`config.mk`:
```
export PLATFORM = asap7
export DESIGN_NAME = uart_rx_ctrl
export DESIGN_NICKNAME = d
export VERILOG_FILES = /design/src/rtl/uart_rx_ctrl.sv
export SDC_FILE = /design/constraint.sdc
export NUM_CORES = 1
export LEC_CHECK = 0
export BUFFER_PORTS_ARGS = -buffer_cell BUFx2_ASAP7_75t_R
export CAP_MARGIN = 25
export CORE_MARGIN = 1
export CORE_UTILIZATION = 30
export CORNER = BC
export DETAILED_ROUTE_END_ITERATION = 6
export PLACE_DENSITY_LB_ADDON = 0.15
export SYNTH_ARGS = -nofsm -noshare
export SYNTH_HDL_FRONTEND = slang
export SYNTH_SLANG_ARGS = --single-unit
```
`constraint.sdc`:
```
# times in ps, capacitances in fF
create_clock -name i_clk -period 224 [get_ports i_clk]
set_clock_uncertainty 20 [all_clocks]
set_input_delay 22.4 -clock i_clk [delete_from_list [all_inputs] [get_ports i_clk]]
set_output_delay 22.4 -clock i_clk [all_outputs]
set_load 1 [all_outputs]
```
`src/rtl/uart_rx_ctrl.sv`:
```
// Receive-side buffer between the UART byte receiver and the CPU: a small FIFO
// drained one byte at a time through an interrupt / rising-edge acknowledge handshake.
module uart_rx_ctrl #(
   parameter int DEPTH  = 4,
   parameter int ADDR_W = 2
) (
   input  logic              i_clk,
   input  logic              i_rst_n,
   input  logic [7:0]        i_rx_data,
   input  logic              i_rx_valid,
   input  logic              i_cpu_end_read,
   input  logic              i_flush,
   output logic [7:0]        o_cpu_data,
   output logic              o_cpu_int,
   output logic [ADDR_W:0]   o_count,
   output logic              o_overrun
);

   typedef enum logic {
      ST_IDLE    = 1'b0,
      ST_PRESENT = 1'b1
   } state_t;

   localparam logic [ADDR_W:0] C_DEPTH = (ADDR_W+1)'(DEPTH);

   state_t              r_state;
   state_t              w_state_next;
   logic [7:0]          r_mem [DEPTH];
   logic [ADDR_W-1:0]   r_wr_ptr;
   logic [ADDR_W-1:0]   r_rd_ptr;
   logic [ADDR_W:0]     r_count;
   logic [7:0]          r_cpu_data;
   logic                r_cpu_int;
   logic                r_overrun;
   logic                r_ack_prev;
   logic                w_cpu_int_next;
   logic                w_ack_edge;
   logic                w_pop;
   logic                w_push;
   logic                w_drop;
   logic                w_fifo_full;
   logic                w_fifo_empty;

   assign w_fifo_full  = (r_count == C_DEPTH);
   assign w_fifo_empty = (r_count == '0);
   assign w_ack_edge   = i_cpu_end_read & ~r_ack_prev;

   always_ff @(posedge i_clk or negedge i_rst_n) begin
      if (!i_rst_n) begin
         r_state <= ST_IDLE;
      end else begin
         r_state <= w_state_next;
      end
   end

   always_comb begin
      w_state_next   = r_state;
      w_cpu_int_next = r_cpu_int;
      w_pop          = 1'b0;
      case (r_state)
         ST_IDLE: begin
            if (!w_fifo_empty) begin
               w_pop          = 1'b1;
               w_cpu_int_next = 1'b1;
               w_state_next   = ST_PRESENT;
            end
         end
         ST_PRESENT: begin
            if (w_ack_edge) begin
               w_cpu_int_next = 1'b0;
               w_state_next   = ST_IDLE;
            end
         end
         default: begin
            w_state_next = ST_IDLE;
         end
      endcase
      // Flush overrides any pop or handshake progress in the same cycle.
      if (i_flush) begin
         w_pop          = 1'b0;
         w_cpu_int_next = 1'b0;
         w_state_next   = ST_IDLE;
      end
   end

   // A full FIFO still accepts a byte when the head leaves in the same cycle.
   assign w_push = i_rx_valid & ~i_flush & (~w_fifo_full | w_pop);
   assign w_drop = i_rx_valid & ~i_flush & w_fifo_full & ~w_pop;

   always_ff @(posedge i_clk) begin
      if (w_push) begin
         r_mem[r_wr_ptr] <= i_rx_data;
      end
   end

   always_ff @(posedge i_clk or negedge i_rst_n) begin
      if (!i_rst_n) begin
         r_wr_ptr   <= '0;
         r_rd_ptr   <= '0;
         r_count    <= '0;
         r_cpu_data <= '0;
         r_cpu_int  <= 1'b0;
         r_overrun  <= 1'b0;
         r_ack_prev <= 1'b0;
      end else begin
         r_ack_prev <= i_cpu_end_read;
         r_cpu_int  <= w_cpu_int_next;
         if (i_flush) begin
            r_wr_ptr  <= '0;
            r_rd_ptr  <= '0;
            r_count   <= '0;
            r_overrun <= 1'b0;
         end else begin
            if (w_push) begin
               r_wr_ptr <= r_wr_ptr + 1'b1;
            end
            if (w_pop) begin
               // Read-before-write: when full, head and tail share an entry.
               r_rd_ptr   <= r_rd_ptr + 1'b1;
               r_cpu_data <= r_mem[r_rd_ptr];
            end
            if (w_drop) begin
               r_overrun <= 1'b1;
            end
            case ({w_push, w_pop})
               2'b10:   r_count <= r_count + 1'b1;
               2'b01:   r_count <= r_count - 1'b1;
               default: r_count <= r_count;
            endcase
         end
      end
   end

   assign o_cpu_data = r_cpu_data;
   assign o_cpu_int  = r_cpu_int;
   assign o_count    = r_count;
   assign o_overrun  = r_overrun;

endmodule

```
-- Word-level counts from Yosys, hierarchy flattened
Memory sizes are Yosys's and may differ from the RTL's. A register that Yosys moved wholly into a read port is not among the register bits.
Cells that the tools add are included.
- flip-flop bits (word level): 11
- latch bits: 0
- memory bits (writable): 32
- ROM bits: 0
- output and inout bits: 13
- word-level logic and storage cells: 56
- memories: 1
- memories (memory ; depth ; bits a word ; read ports ; clocked after memory_dff ; write ports ; RTL line ; source):
    r_mem ; 4 ; 8 ; 1 ; 1 ; 1 ; 28 ; logic [7:0] r_mem [DEPTH];
- add/sub/neg operators: 4
- multipliers: 0
- divide/modulo/power cells: 0
- magnitude comparators: 0
- equal/unequal tests: 5
- shift-type cells: 0
- mux-type cells: 20
- bitwise logic cells: 11
- reductions and logical operators: 8
- operators with widths (cell ; count):
    $mux 1 ; 12
    $mux 2 ; 4
    $pmux 3 s2 ; 1
    $reduce_bool 2->1 ; 3
    $and 1x1->1 ; 5
    $not 1->1 ; 5
    $add 2x1->2 const B ; 2
    $pmux 1 s2 ; 2
    $reduce_and 2->1 ; 2
    $add 3x1->3 const B ; 1
    $eq 3x3->1 const B ; 1
    $logic_not 3->1 ; 1
    $mux 3 ; 1
    $ne 3x2->1 const B ; 1
    $ne 3x3->1 const B ; 1
    $reduce_bool 3->1 ; 1
    $sub 3x1->3 const B ; 1
    $eq 2x1->1 const B ; 1
    $eq 2x2->1 const B ; 1
    $logic_not 1->1 ; 1
    $or 1x1->1 ; 1

-- Logic depth before layout (Yosys ltp)
Gate-level depths: netlist of the first run.
- depth after elaboration: 9
- mapped depth: 7
- mapped depth without buffers: 4

-- Worst setup path after synthesis of the first run
No wires, ideal clock.
- path kind: register to register
- start: register r_count[0], in the netlist o_count[0]
- end: memory r_mem[0][6]
- setup time: 15.1 ps
- arrival: 161.2 ps
- slack: 27.8 ps
- cell stages (with the launch flop): 7
- buffers on the path: 2
- clock period less this slack: 196.2 ps
- cell sequence: DFFASRHQNx1 > NAND2x2 > OA211x2 > BUFx6f > BUFx12f > AND4x1 > AO21x2
- cells in the longest elaborated chain, start to end: 8
- elaborated cells between the ends (all ways): 10
- RTL lines (what ; RTL line ; source):
    start, declared ; 31 ; logic [ADDR_W:0] r_count;
    start signal, assigned ; 126 ; 2'b10: r_count <= r_count + 1'b1;
    start signal, assigned ; 127 ; 2'b01: r_count <= r_count - 1'b1;
    start signal, assigned ; 128 ; default: r_count <= r_count;
    $logic_not 3->1 ; 45 ; assign w_fifo_empty = (r_count == '0);
    $mux 1 ; 62 ; if (!w_fifo_empty) begin
    $mux 1 ; 60 ; case (r_state)
    $mux 1 ; 79 ; if (i_flush) begin
    $or 1x1->1 * ; 87 ; assign w_push = i_rx_valid & ~i_flush & (~w_fifo_full | w_pop);
    $and 1x1->1 * ; 87 ;
    $mux 1 * ; 91 ; if (w_push) begin
    $mux 1 (not written as such) * ; 92 ; r_mem[r_wr_ptr] <= i_rx_data;
    end, declared ; 28 ;
Mark *: on every way between the ends. The rest lies on a longest branch, timed or not.

-- Worst setup path in the final report of the first run
- start: register r_count[1], in the netlist o_count[1]
- end: memory r_mem[2][5]
The elaborated chain is that of the path after synthesis.

==> results of run 1 <==
logic make-up (layout without fill, tap and decap cells):
logic type             after synthesis  in the layout  share of synthesized area (%)
AND/OR/NAND/NOR                     85             85                           21.9
flip-flops                          51             51                           45.3
XOR/XNOR                             2              2                          0.878
other                                1             19                          0.120
buffers and inverters               69            125                           11.0
AO/OA/AOI/OAI                       74             74                           20.8
area by class of cell:
| type | instances | area [um2] | share of cell area, % |
|---|---|---|---|
| repair buffers | 65 | 4.91 | 11.2 |
| clock buffers | 5 | 0.510 | 1.17 |
| inverters | 52 | 2.33 | 5.34 |
| well taps | 80 | 2.33 | 5.34 |
| multi-input cells | 161 | 15.9 | 36.5 |
| tie cells | 19 | 0.831 | 1.90 |
| clock inverters | 3 | 0.292 | 0.668 |
| flip-flops and latches | 51 | 16.5 | 37.9 |
Yosys cell counts:
library cell  number
NAND2x1           21
OR3x1             15
NAND3x2            1
XNOR2x2            1
BUFx3              2
BUFx2             10
AND3x1            25
AO221x1            2
AND2x2             4
AO21x2            10
DFFHQNx1          32
XOR2x2             1
DFFASRHQNx1       19
NAND2x2            2
TIEHIx1            1
AO21x1            27
INVx5              1
BUFx6f             2
OR2x2              2
NOR3x1             1
NOR2x1             1
BUFx4f             2
INVx1             51
OR4x1              2
BUFx12f            1
AOI21x1            4
OA211x2           20
OA21x2            11
AND4x1            11
metal layers:
| layer | global-route usage (%) | vias to the layer above |
|---|---|---|
| M2 | 14.2 | 1382 |
| M3 | 9.50 | 85 |
| M4 | 1.21 | 22 |
| M6 | 0 | 0 |
| M7 | 0 | - |
| M5 | 1.72 | 0 |
| M1 | - | 1067 |
power breakdown:
group | total [uW] | internal [uW] | switching, uW
registers | 498 | 457 | 40.5
clock network | 189 | 64.8 | 124
logic | 316 | 175 | 141
layout by cell type, fill, tap and decap left out, types with 15 or more instances in the layout:
master,synthesis,routed
DFFHQNx1,32,32
AND3x1,25,25
BUFx2,10,57
NAND2x1,21,21
INVx1,51,51
TIEHIx1,1,19
DFFASRHQNx1,19,19
OA211x2,20,20
AO21x1,27,27
OR3x1,15,15
critical path: stages, from the launching register on:
cell         delay, ps
DFFASRHQNx1         61
NAND2x2             13
OR2x2               37
NAND2x1             36
OA21x2              22
BUFx2               12
final timing paths:
check,startpoint,endpoint
setup reg to reg,o_count[1],r_mem[2][5]
setup / recovery,o_count[1],r_mem[2][5]
min in group asynchronous,i_rst_n,r_wr_ptr[1]
max in group asynchronous,i_rst_n,o_cpu_data[6]
hold reg to reg,r_mem[2][7],r_mem[2][7]
hold / removal,i_cpu_end_read,r_ack_prev
sequential cells by signal, indices dropped and copies added (netlist names), 2 cells and up:
register,flops
r_wr_ptr,2
r_mem,32
r_rd_ptr,2
o_cpu_data,8
o_count,3
stage by stage:
step | utilization, % | power [uW] | hold WS [ps] | instances
2_1_floorplan | - | 743 | -14.5 | 300
3_3_place_gp | 34.2 | 814 | 4.20 | 396
3_5_place_dp | 34.2 | 813 | 4.40 | 396
4_1_cts | 36.9 | 1010 | 1.37 | 436
5_1_grt | 36.9 | 1040 | 2.14 | 436
6_report | 36.9 | 1000 | 3.01 | 436
==> results.sh, run 1 <==
export IMPL_synth_seq_area_share_pct=45.3
export IMPL_drive_above_1_share_pct=35.4
export IMPL_top_layer_used="M5"
export IMPL_hold_buffers=32
export IMPL_vias=2556
export IMPL_max_freq_ghz=4.72
export IMPL_fin_area_um2=43.7
export IMPL_clock_latency_ps=45
export IMPL_tightest_slew_ps=67.9
export IMPL_ys_seq_elements=51
export IMPL_dpl_hpwl_um=532
export IMPL_tns_ps=0
export IMPL_fp_dieArea_um2=170
export IMPL_critPathKind="reg2reg"
export IMPL_worstHoldPathType="in2reg"
export IMPL_startpoint_type="flip-flop"
export IMPL_numCtsBuffers=5
export IMPL_synth_top_area_share_pct=25.5
export IMPL_ys_types=29
export IMPL_cts_setup_buffers=0
export IMPL_post_route_min_period_ps=212
export IMPL_pre_cts_ws_ps=20.2
export IMPL_cap_violations=0
export IMPL_drtPass1Iterations=3
export IMPL_power_leakage_uw=0.0238
export IMPL_hold_viol_final=0
export IMPL_avgSynthCellArea_um2=0.130
export IMPL_synthCells=282
export IMPL_rows=40
export IMPL_cts_tree="built"
export IMPL_reg2regPathDepth=5
export IMPL_ys_warn_count=1
export IMPL_path_max_fanout=19
export IMPL_reg2reg_slack_ps=12
export IMPL_numClockSinks=51
export IMPL_ant_nets=0
export IMPL_crit_required_ps=242
export IMPL_die_h_um=13.0
export IMPL_io_buffers=25
export IMPL_synth_area_leader_cell="DFFHQNx1"
export IMPL_grt_max_degree=35
export IMPL_syn_to_final_growth_pct=19.6
export IMPL_routed_via_density=5.86
export IMPL_run_status="completed"
export IMPL_drt_initial_drc_count=52
export IMPL_n_antenna_cell=0
export IMPL_finalWorstSetupSlack_ps=12.2
export IMPL_drv_slew=0
export IMPL_hold_path_cell_count=5
export IMPL_first_global_vias=2396
export IMPL_power_density_mw_per_mm2=23000
export IMPL_overflow=0
export IMPL_wl_m2_um=357
export IMPL_fillers=626
export IMPL_design_core_area_um2=118
export IMPL_die_w_um=13.0
export IMPL_wl_per_cell_um=1.64
export IMPL_syn_area_um2=36.5
export IMPL_synth_area_leaders="DFFHQNx1, DFFASRHQNx1, AO21x1"
export IMPL_grtUsageTotal_pct=5.40
export IMPL_finalSetupViolCount=0
export IMPL_ctsHtreeMaxLevel=2
export IMPL_start_util_pct=30.9
export IMPL_rsz0062_at_grt="no"
export IMPL_post_cts_resized=0
export IMPL_wl_m3_um=308
export IMPL_gp_congestion=0.517
export IMPL_final_period_utilization_pct=94.6
export IMPL_crit_arrival_ps=230
export IMPL_root_buffer="BUFx4"
export IMPL_ir_worst_vdd_v=0.00916
export IMPL_maxSlewHeadroom_pct=78.8
export IMPL_clockBufferDepth=2
export IMPL_dr_wl_m4_um=29
export IMPL_nNetsFinal=368
export IMPL_dpl_instance_area_um2=40.5
export IMPL_io_pins=26
export IMPL_drc=0
export IMPL_grt_first_pass_wirelength_um=1170
export IMPL_clkSlewWorstSetupHoldPaths_ps=23
export IMPL_routed_wl_um=717
export IMPL_endpoint_kind="flip-flop"
Power figures use the tool's default switching activity.
==> run 2: changes to the inputs <==
ABC_AREA = 1   (was not set)
MAX_ROUTING_LAYER = M5   (was not set)
==> run 2 against run 1 <==
  * Final cell count increased by 3.7%
  * Die area increased by 1.7%
  * Setup slack got worse by 2.8 ps
==> results.sh, run 2 <==
export IMPL_run_status="completed"
export IMPL_crit_chain="NAND3x2, OAI21x1, NOR2x2, NAND2x2, BUFx3, NAND2x1, OA21x2, BUFx2"
export IMPL_slowest_delay_ps=57
export IMPL_dpl_hpwl_um=444
export IMPL_drive_above_1_share_pct=38.4
export IMPL_cap_violations=0
export IMPL_routed_via_density=5.48
export IMPL_start_util_pct=31.2
export IMPL_synth_top_area_share_pct=25.0
export IMPL_hold_viol_final=0
export IMPL_synthCells=280
export IMPL_n_antenna_cell=0
export IMPL_synthFlopType="DFFHQNx1"
export IMPL_path_max_fanout=7
export IMPL_maxSlewHeadroom_pct=78.9
export IMPL_ys_warn_count=1
export IMPL_root_buffer="BUFx4"
export IMPL_die_w_um=13.1
export IMPL_place_inst=398
export IMPL_path_buf_inv=2
export IMPL_die_h_um=13.1
export IMPL_drv_slew=0
export IMPL_design_core_area_um2=120
export IMPL_clkSlewWorstSetupHoldPaths_ps=21
export IMPL_syn_area_um2=37.3
export IMPL_final_cell_mix="BUFx2, INVx1, NAND2x1"
export IMPL_largest_register="r_mem"
export IMPL_ant_nets=0
export IMPL_rows=40
export IMPL_tightest_slew_ps=67.5
export IMPL_power_uw=1500
export IMPL_avgSynthCellArea_um2=0.133
export IMPL_io_buffers=25
export IMPL_drtPass1Iterations=2
export IMPL_post_route_min_period_ps=215
export IMPL_drt_initial_drc_count=31
export IMPL_tns_ps=0
export IMPL_synth_async_reset_ratio_pct=37.3
export IMPL_grtUsageTotal_pct=6.09
export IMPL_worstHoldPathType="in2reg"
export IMPL_path_delay_family="simple AND/OR/NAND/NOR gates"
export IMPL_critPathKind="reg2reg"
export IMPL_numCtsBuffers=5
export IMPL_crit_required_ps=240
export IMPL_drc=0
export IMPL_cts_tree="built"
export IMPL_ys_types=29
export IMPL_final_period_utilization_pct=95.8
export IMPL_rsz0062_at_grt="no"
export IMPL_grt_max_degree=21
export IMPL_io_pins=26
export IMPL_clockBufferDepth=2
export IMPL_routed_wl_um=666
export IMPL_ctsHtreeMaxLevel=2
export IMPL_syn_to_final_growth_pct=22.4
export IMPL_grt_first_pass_wirelength_um=1070
export IMPL_synth_seq_area_share_pct=44.3
export IMPL_power_leakage_uw=0.0249
export IMPL_max_freq_ghz=4.66
export IMPL_gp_congestion=0.524
export IMPL_vias=2479
export IMPL_wl_per_cell_um=1.47
export IMPL_synth_area_leaders="DFFHQNx1, DFFASRHQNx1, OA21x2"
export IMPL_endpoint_kind="flip-flop"
export IMPL_power_density_mw_per_mm2=32800
export IMPL_slowest_stage="DFFASRHQNx1"
export IMPL_largest_reg_flops=32
export IMPL_overflow=0
export IMPL_nNetsFinal=384
export IMPL_fin_util_pct=38.2
export IMPL_synth_commonest_cells="INVx1, NAND2x1, DFFHQNx1"
export IMPL_first_global_vias=2353
export IMPL_startpoint_type="flip-flop"
export IMPL_finalSetupViolCount=0
export IMPL_synth_most_common_cell="INVx1"
export IMPL_layout_commonest_cell="BUFx2"
export IMPL_ys_seq_elements=51
export IMPL_post_cts_resized=0
export IMPL_hold_ws_ps=0.817
export IMPL_fp_dieArea_um2=173
export IMPL_synth_area_leader_cell="DFFHQNx1"
export IMPL_fin_cells=452
export IMPL_ir_worst_vdd_v=0.00912
export IMPL_crit_arrival_ps=231
export IMPL_numClockSinks=51
export IMPL_clock_latency_ps=43
run 2: cell families after synthesis:
kind of cell / share of synthesized area, %
compound gates: 24.8
xor+xnor: 0.430
buf+inv: 11.4
other cells: 0.117
flops: 44.3
simple gates: 18.9
run 2: per-stage QoR:
stage / setup slack (ps) / instance area (um2)
6_report: 9.39 / 45.7
5_1_grt: 1.10 / 45.7
4_1_cts: 4.39 / 45.0
3_5_place_dp: 14.4 / 41.2
3_3_place_gp: 15.8 / 41.2
2_1_floorplan: 19.5 / 38.1
run 2: final timing paths:
path | startpoint | endpoint | slack [ps] | cells after the start
worst max-delay path | o_count[1] | r_mem[3][5] | 9 | 8
worst min-delay path | i_rx_data[0] | r_mem[0][0] | 0.8 | 5
worst max register to register | o_count[1] | r_mem[3][5] | 9 | 8
worst min register to register | r_mem[2][1] | r_mem[2][1] | 26 | 3
max in group asynchronous | i_rst_n | r_wr_ptr[0] | 157 | 5
min in group asynchronous | i_rst_n | o_count[2] | 8 | 5
run 2: report_power, final:
| part | switching [uW] | internal (uW) | leakage (uW) |
|---|---|---|---|
| Combinational | 344 | 353 | 0.0173 |
| Clock | 108 | 95.4 | 0.000696 |
| Sequential | 63.7 | 531 | 0.00688 |
| Total | 516 | 979 | 0.0249 |
run 2: cell type report:
| cell class | instances | area (um2) |
|---|---|---|
| Timing Repair Buffer | 80 | 6.25 |
| Fill cell | 623 | 73.9 |
| Tie cell | 19 | 0.831 |
| Tap cell | 80 | 2.33 |
| Multi-Input combinational cell | 161 | 16.4 |
| Sequential cell | 51 | 16.5 |
| Inverter | 53 | 2.36 |
| Clock buffer | 8 | 0.889 |
run 2: routing by layer:
layer	vias up	track usage, %	wire length (um)
M1	1038	-	-
M3	61	9.19	316
M5	0	1.21	14
M7	-	-	0
M6	0	-	0
M2	1363	11.2	313
M4	17	1.15	22
run 2: worst min-delay path: cells and delay by family:
| kind | cells | cell delay [ps] |
|---|---|---|
| AOI/OAI and AO/OA | 1 | 7 |
| buffers and inverters | 4 | 47 |
run 2: what timing repair did:
| item | in CTS | in global routing |
|---|---|---|
| endpoints found under the hold margin | 56 | 1 |
| setup buffers | 0 | 6 |
| endpoints found under the setup margin | 0 | 7 |
| hold buffers | 39 | 1 |
==> run 3: changes to the inputs <==
clock period = 265 ps   (was 224 ps; I/O delays follow)
==> run 3 against run 2 <==
  * Routed wire length down 3.9%
  * Sequential share of layout area up 1.5 points
  * Utilization down 1.5 points
==> results.sh, run 3 (synthesized netlist as in run 2, its figures left out) <==
export IMPL_vias=2371
export IMPL_ir_worst_vdd_v=0.0101
export IMPL_dr_wl_m4_um=30
export IMPL_finalWorstSetupSlack_ps=43.5
export IMPL_gp_congestion=0.503
export IMPL_pre_cts_ws_ps=47.0
export IMPL_wl_m3_um=294
export IMPL_layout_commonest_cell="BUFx2"
export IMPL_die_w_um=13.1
export IMPL_hold_buffers=30
export IMPL_io_buffers=25
export IMPL_design_core_area_um2=120
export IMPL_ant_nets=0
export IMPL_crit_cells=7
export IMPL_fin_util_pct=36.7
export IMPL_comb_power_share_pct=44.3
export IMPL_slowest_delay_ps=65
export IMPL_reg2regPathDepth=7
export IMPL_routed_via_density=5.49
export IMPL_start_util_pct=31.2
export IMPL_top_layer_used="M5"
export IMPL_endpoint_kind="flip-flop"
export IMPL_fin_area_um2=43.8
export IMPL_rsz0062_at_grt="no"
export IMPL_first_global_vias=2219
export IMPL_drtPass1Iterations=3
export IMPL_cts_tree="built"
export IMPL_overflow=0
export IMPL_final_cell_mix="BUFx2, INVx1, NAND2x1"
export IMPL_critPathKind="reg2reg"
export IMPL_clockBufferDepth=2
export IMPL_clkSlewWorstSetupHoldPaths_ps=22
export IMPL_die_h_um=13.1
export IMPL_cts_setup_buffers=0
export IMPL_hold_viol_final=0
export IMPL_syn_to_final_growth_pct=17.6
export IMPL_startpoint_type="flip-flop"
export IMPL_final_period_utilization_pct=83.6
export IMPL_post_cts_resized=0
export IMPL_run_status="completed"
export IMPL_nNetsFinal=364
export IMPL_startpoint="o_count[0]"
export IMPL_grt_max_degree=20
export IMPL_path_max_fanout=16
export IMPL_dpl_hpwl_um=447
export IMPL_p_sw_share_pct=35.2
export IMPL_clock_latency_ps=44
export IMPL_finalSetupViolCount=0
export IMPL_dpl_instance_area_um2=40.8
export IMPL_drc=0
export IMPL_drt_initial_drc_count=56
export IMPL_fillers=623
export IMPL_rows=40
export IMPL_p_seq_share_pct=41.7
export IMPL_routed_wl_um=640
export IMPL_crit_required_ps=282
export IMPL_root_buffer="BUFx4"
export IMPL_largest_register="r_mem"
export IMPL_n_antenna_cell=0
export IMPL_tns_ps=0
export IMPL_hp_start="i_rx_data[4]"
export IMPL_path_delay_family="simple AND/OR/NAND/NOR gates"
export IMPL_worstHoldPathType="in2reg"
export IMPL_hold_path_cell_count=4
export IMPL_ctsHtreeMaxLevel=2
export IMPL_largest_reg_flops=32
export IMPL_crit_arrival_ps=238
export IMPL_max_freq_ghz=4.52
export IMPL_r2r_start="o_count[0]"
export IMPL_wl_per_cell_um=1.48
export IMPL_drive_above_1_share_pct=34.9
export IMPL_io_pins=26
export IMPL_grtUsageTotal_pct=6.01
export IMPL_numCtsBuffers=5
export IMPL_clkPwrFrac_pct=14.0
export IMPL_crit_chain="NAND3x2, OAI21x1, NOR2x2, NAND2x2, NAND2x1, OA21x2, BUFx2"
export IMPL_post_route_min_period_ps=221
export IMPL_drv_slew=0
export IMPL_power_density_mw_per_mm2=28000
export IMPL_numClockSinks=51
export IMPL_tightest_slew_ps=67.3
export IMPL_wl_m2_um=303
export IMPL_maxSlewHeadroom_pct=79.0
export IMPL_intPower_uw=797
export IMPL_cap_violations=0
export IMPL_path_buf_inv=1
export IMPL_slowest_stage="DFFASRHQNx1"
export IMPL_grt_first_pass_wirelength_um=1050
export IMPL_switchingPower_uw=433
export IMPL_fp_dieArea_um2=173
export IMPL_power_leakage_uw=0.0228
[run 3: cell count changes in the layout (fill, tap and decap cells not counted)]
cell / change
INVx3: +2
BUFx2: -12
BUFx6f: -3
BUFx4f: -1
BUFx3: -6
[run 3: power by group through the flow]
stage	registers, uW	logic [uW]	clock network (uW)
after global placement	525	535	0
after floorplan	517	477	0
after global routing	520	577	184
after detailed placement	526	535	0
after CTS	514	552	177
final	513	545	172
[run 3: routing by layer]
metal / vias up / GRT usage, %
M2: 1293 / 11.4
M1: 998 / -
M7: - / -
M6: 0 / -
M5: 0 / 1.05
M3: 63 / 8.83
M4: 17 / 1.24
[run 3: final cells by class]
class                   instances  area (um2)  share of cell area, %
clock buffers                   6       0.744                   1.70
well taps                      80        2.33                   5.32
multi-input cells             161        16.4                   37.5
clock inverters                 2       0.146                  0.333
inverters                      53        2.36                   5.39
flip-flops and latches         51        16.5                   37.7
repair buffers                 60        4.45                   10.1
tie cells                      19       0.831                   1.90
[run 3: final timing paths]
kind	endpoint	slack [ps]
worst min register to register	r_mem[3][2]	26
min in group asynchronous	o_cpu_data[7]	2
worst min-delay path	r_mem[1][4]	1
worst max-delay path	r_mem[3][0]	44
max in group asynchronous	r_wr_ptr[0]	208
worst max register to register	r_mem[3][0]	44
[run 3: stage by stage]
step,power [uW],std cells,hold WS [ps]
after floorplan,993,298,-10.4
after global placement,1060,394,9.45
after detailed placement,1060,394,9.47
after CTS,1240,432,0.484
after global routing,1280,432,0.664
final,1230,432,1.50
[run 3: tightest hold or removal path, cell delays in order]
cell and delay (ps):
BUFx2 10, BUFx2 12, BUFx2 14, OA21x2 16
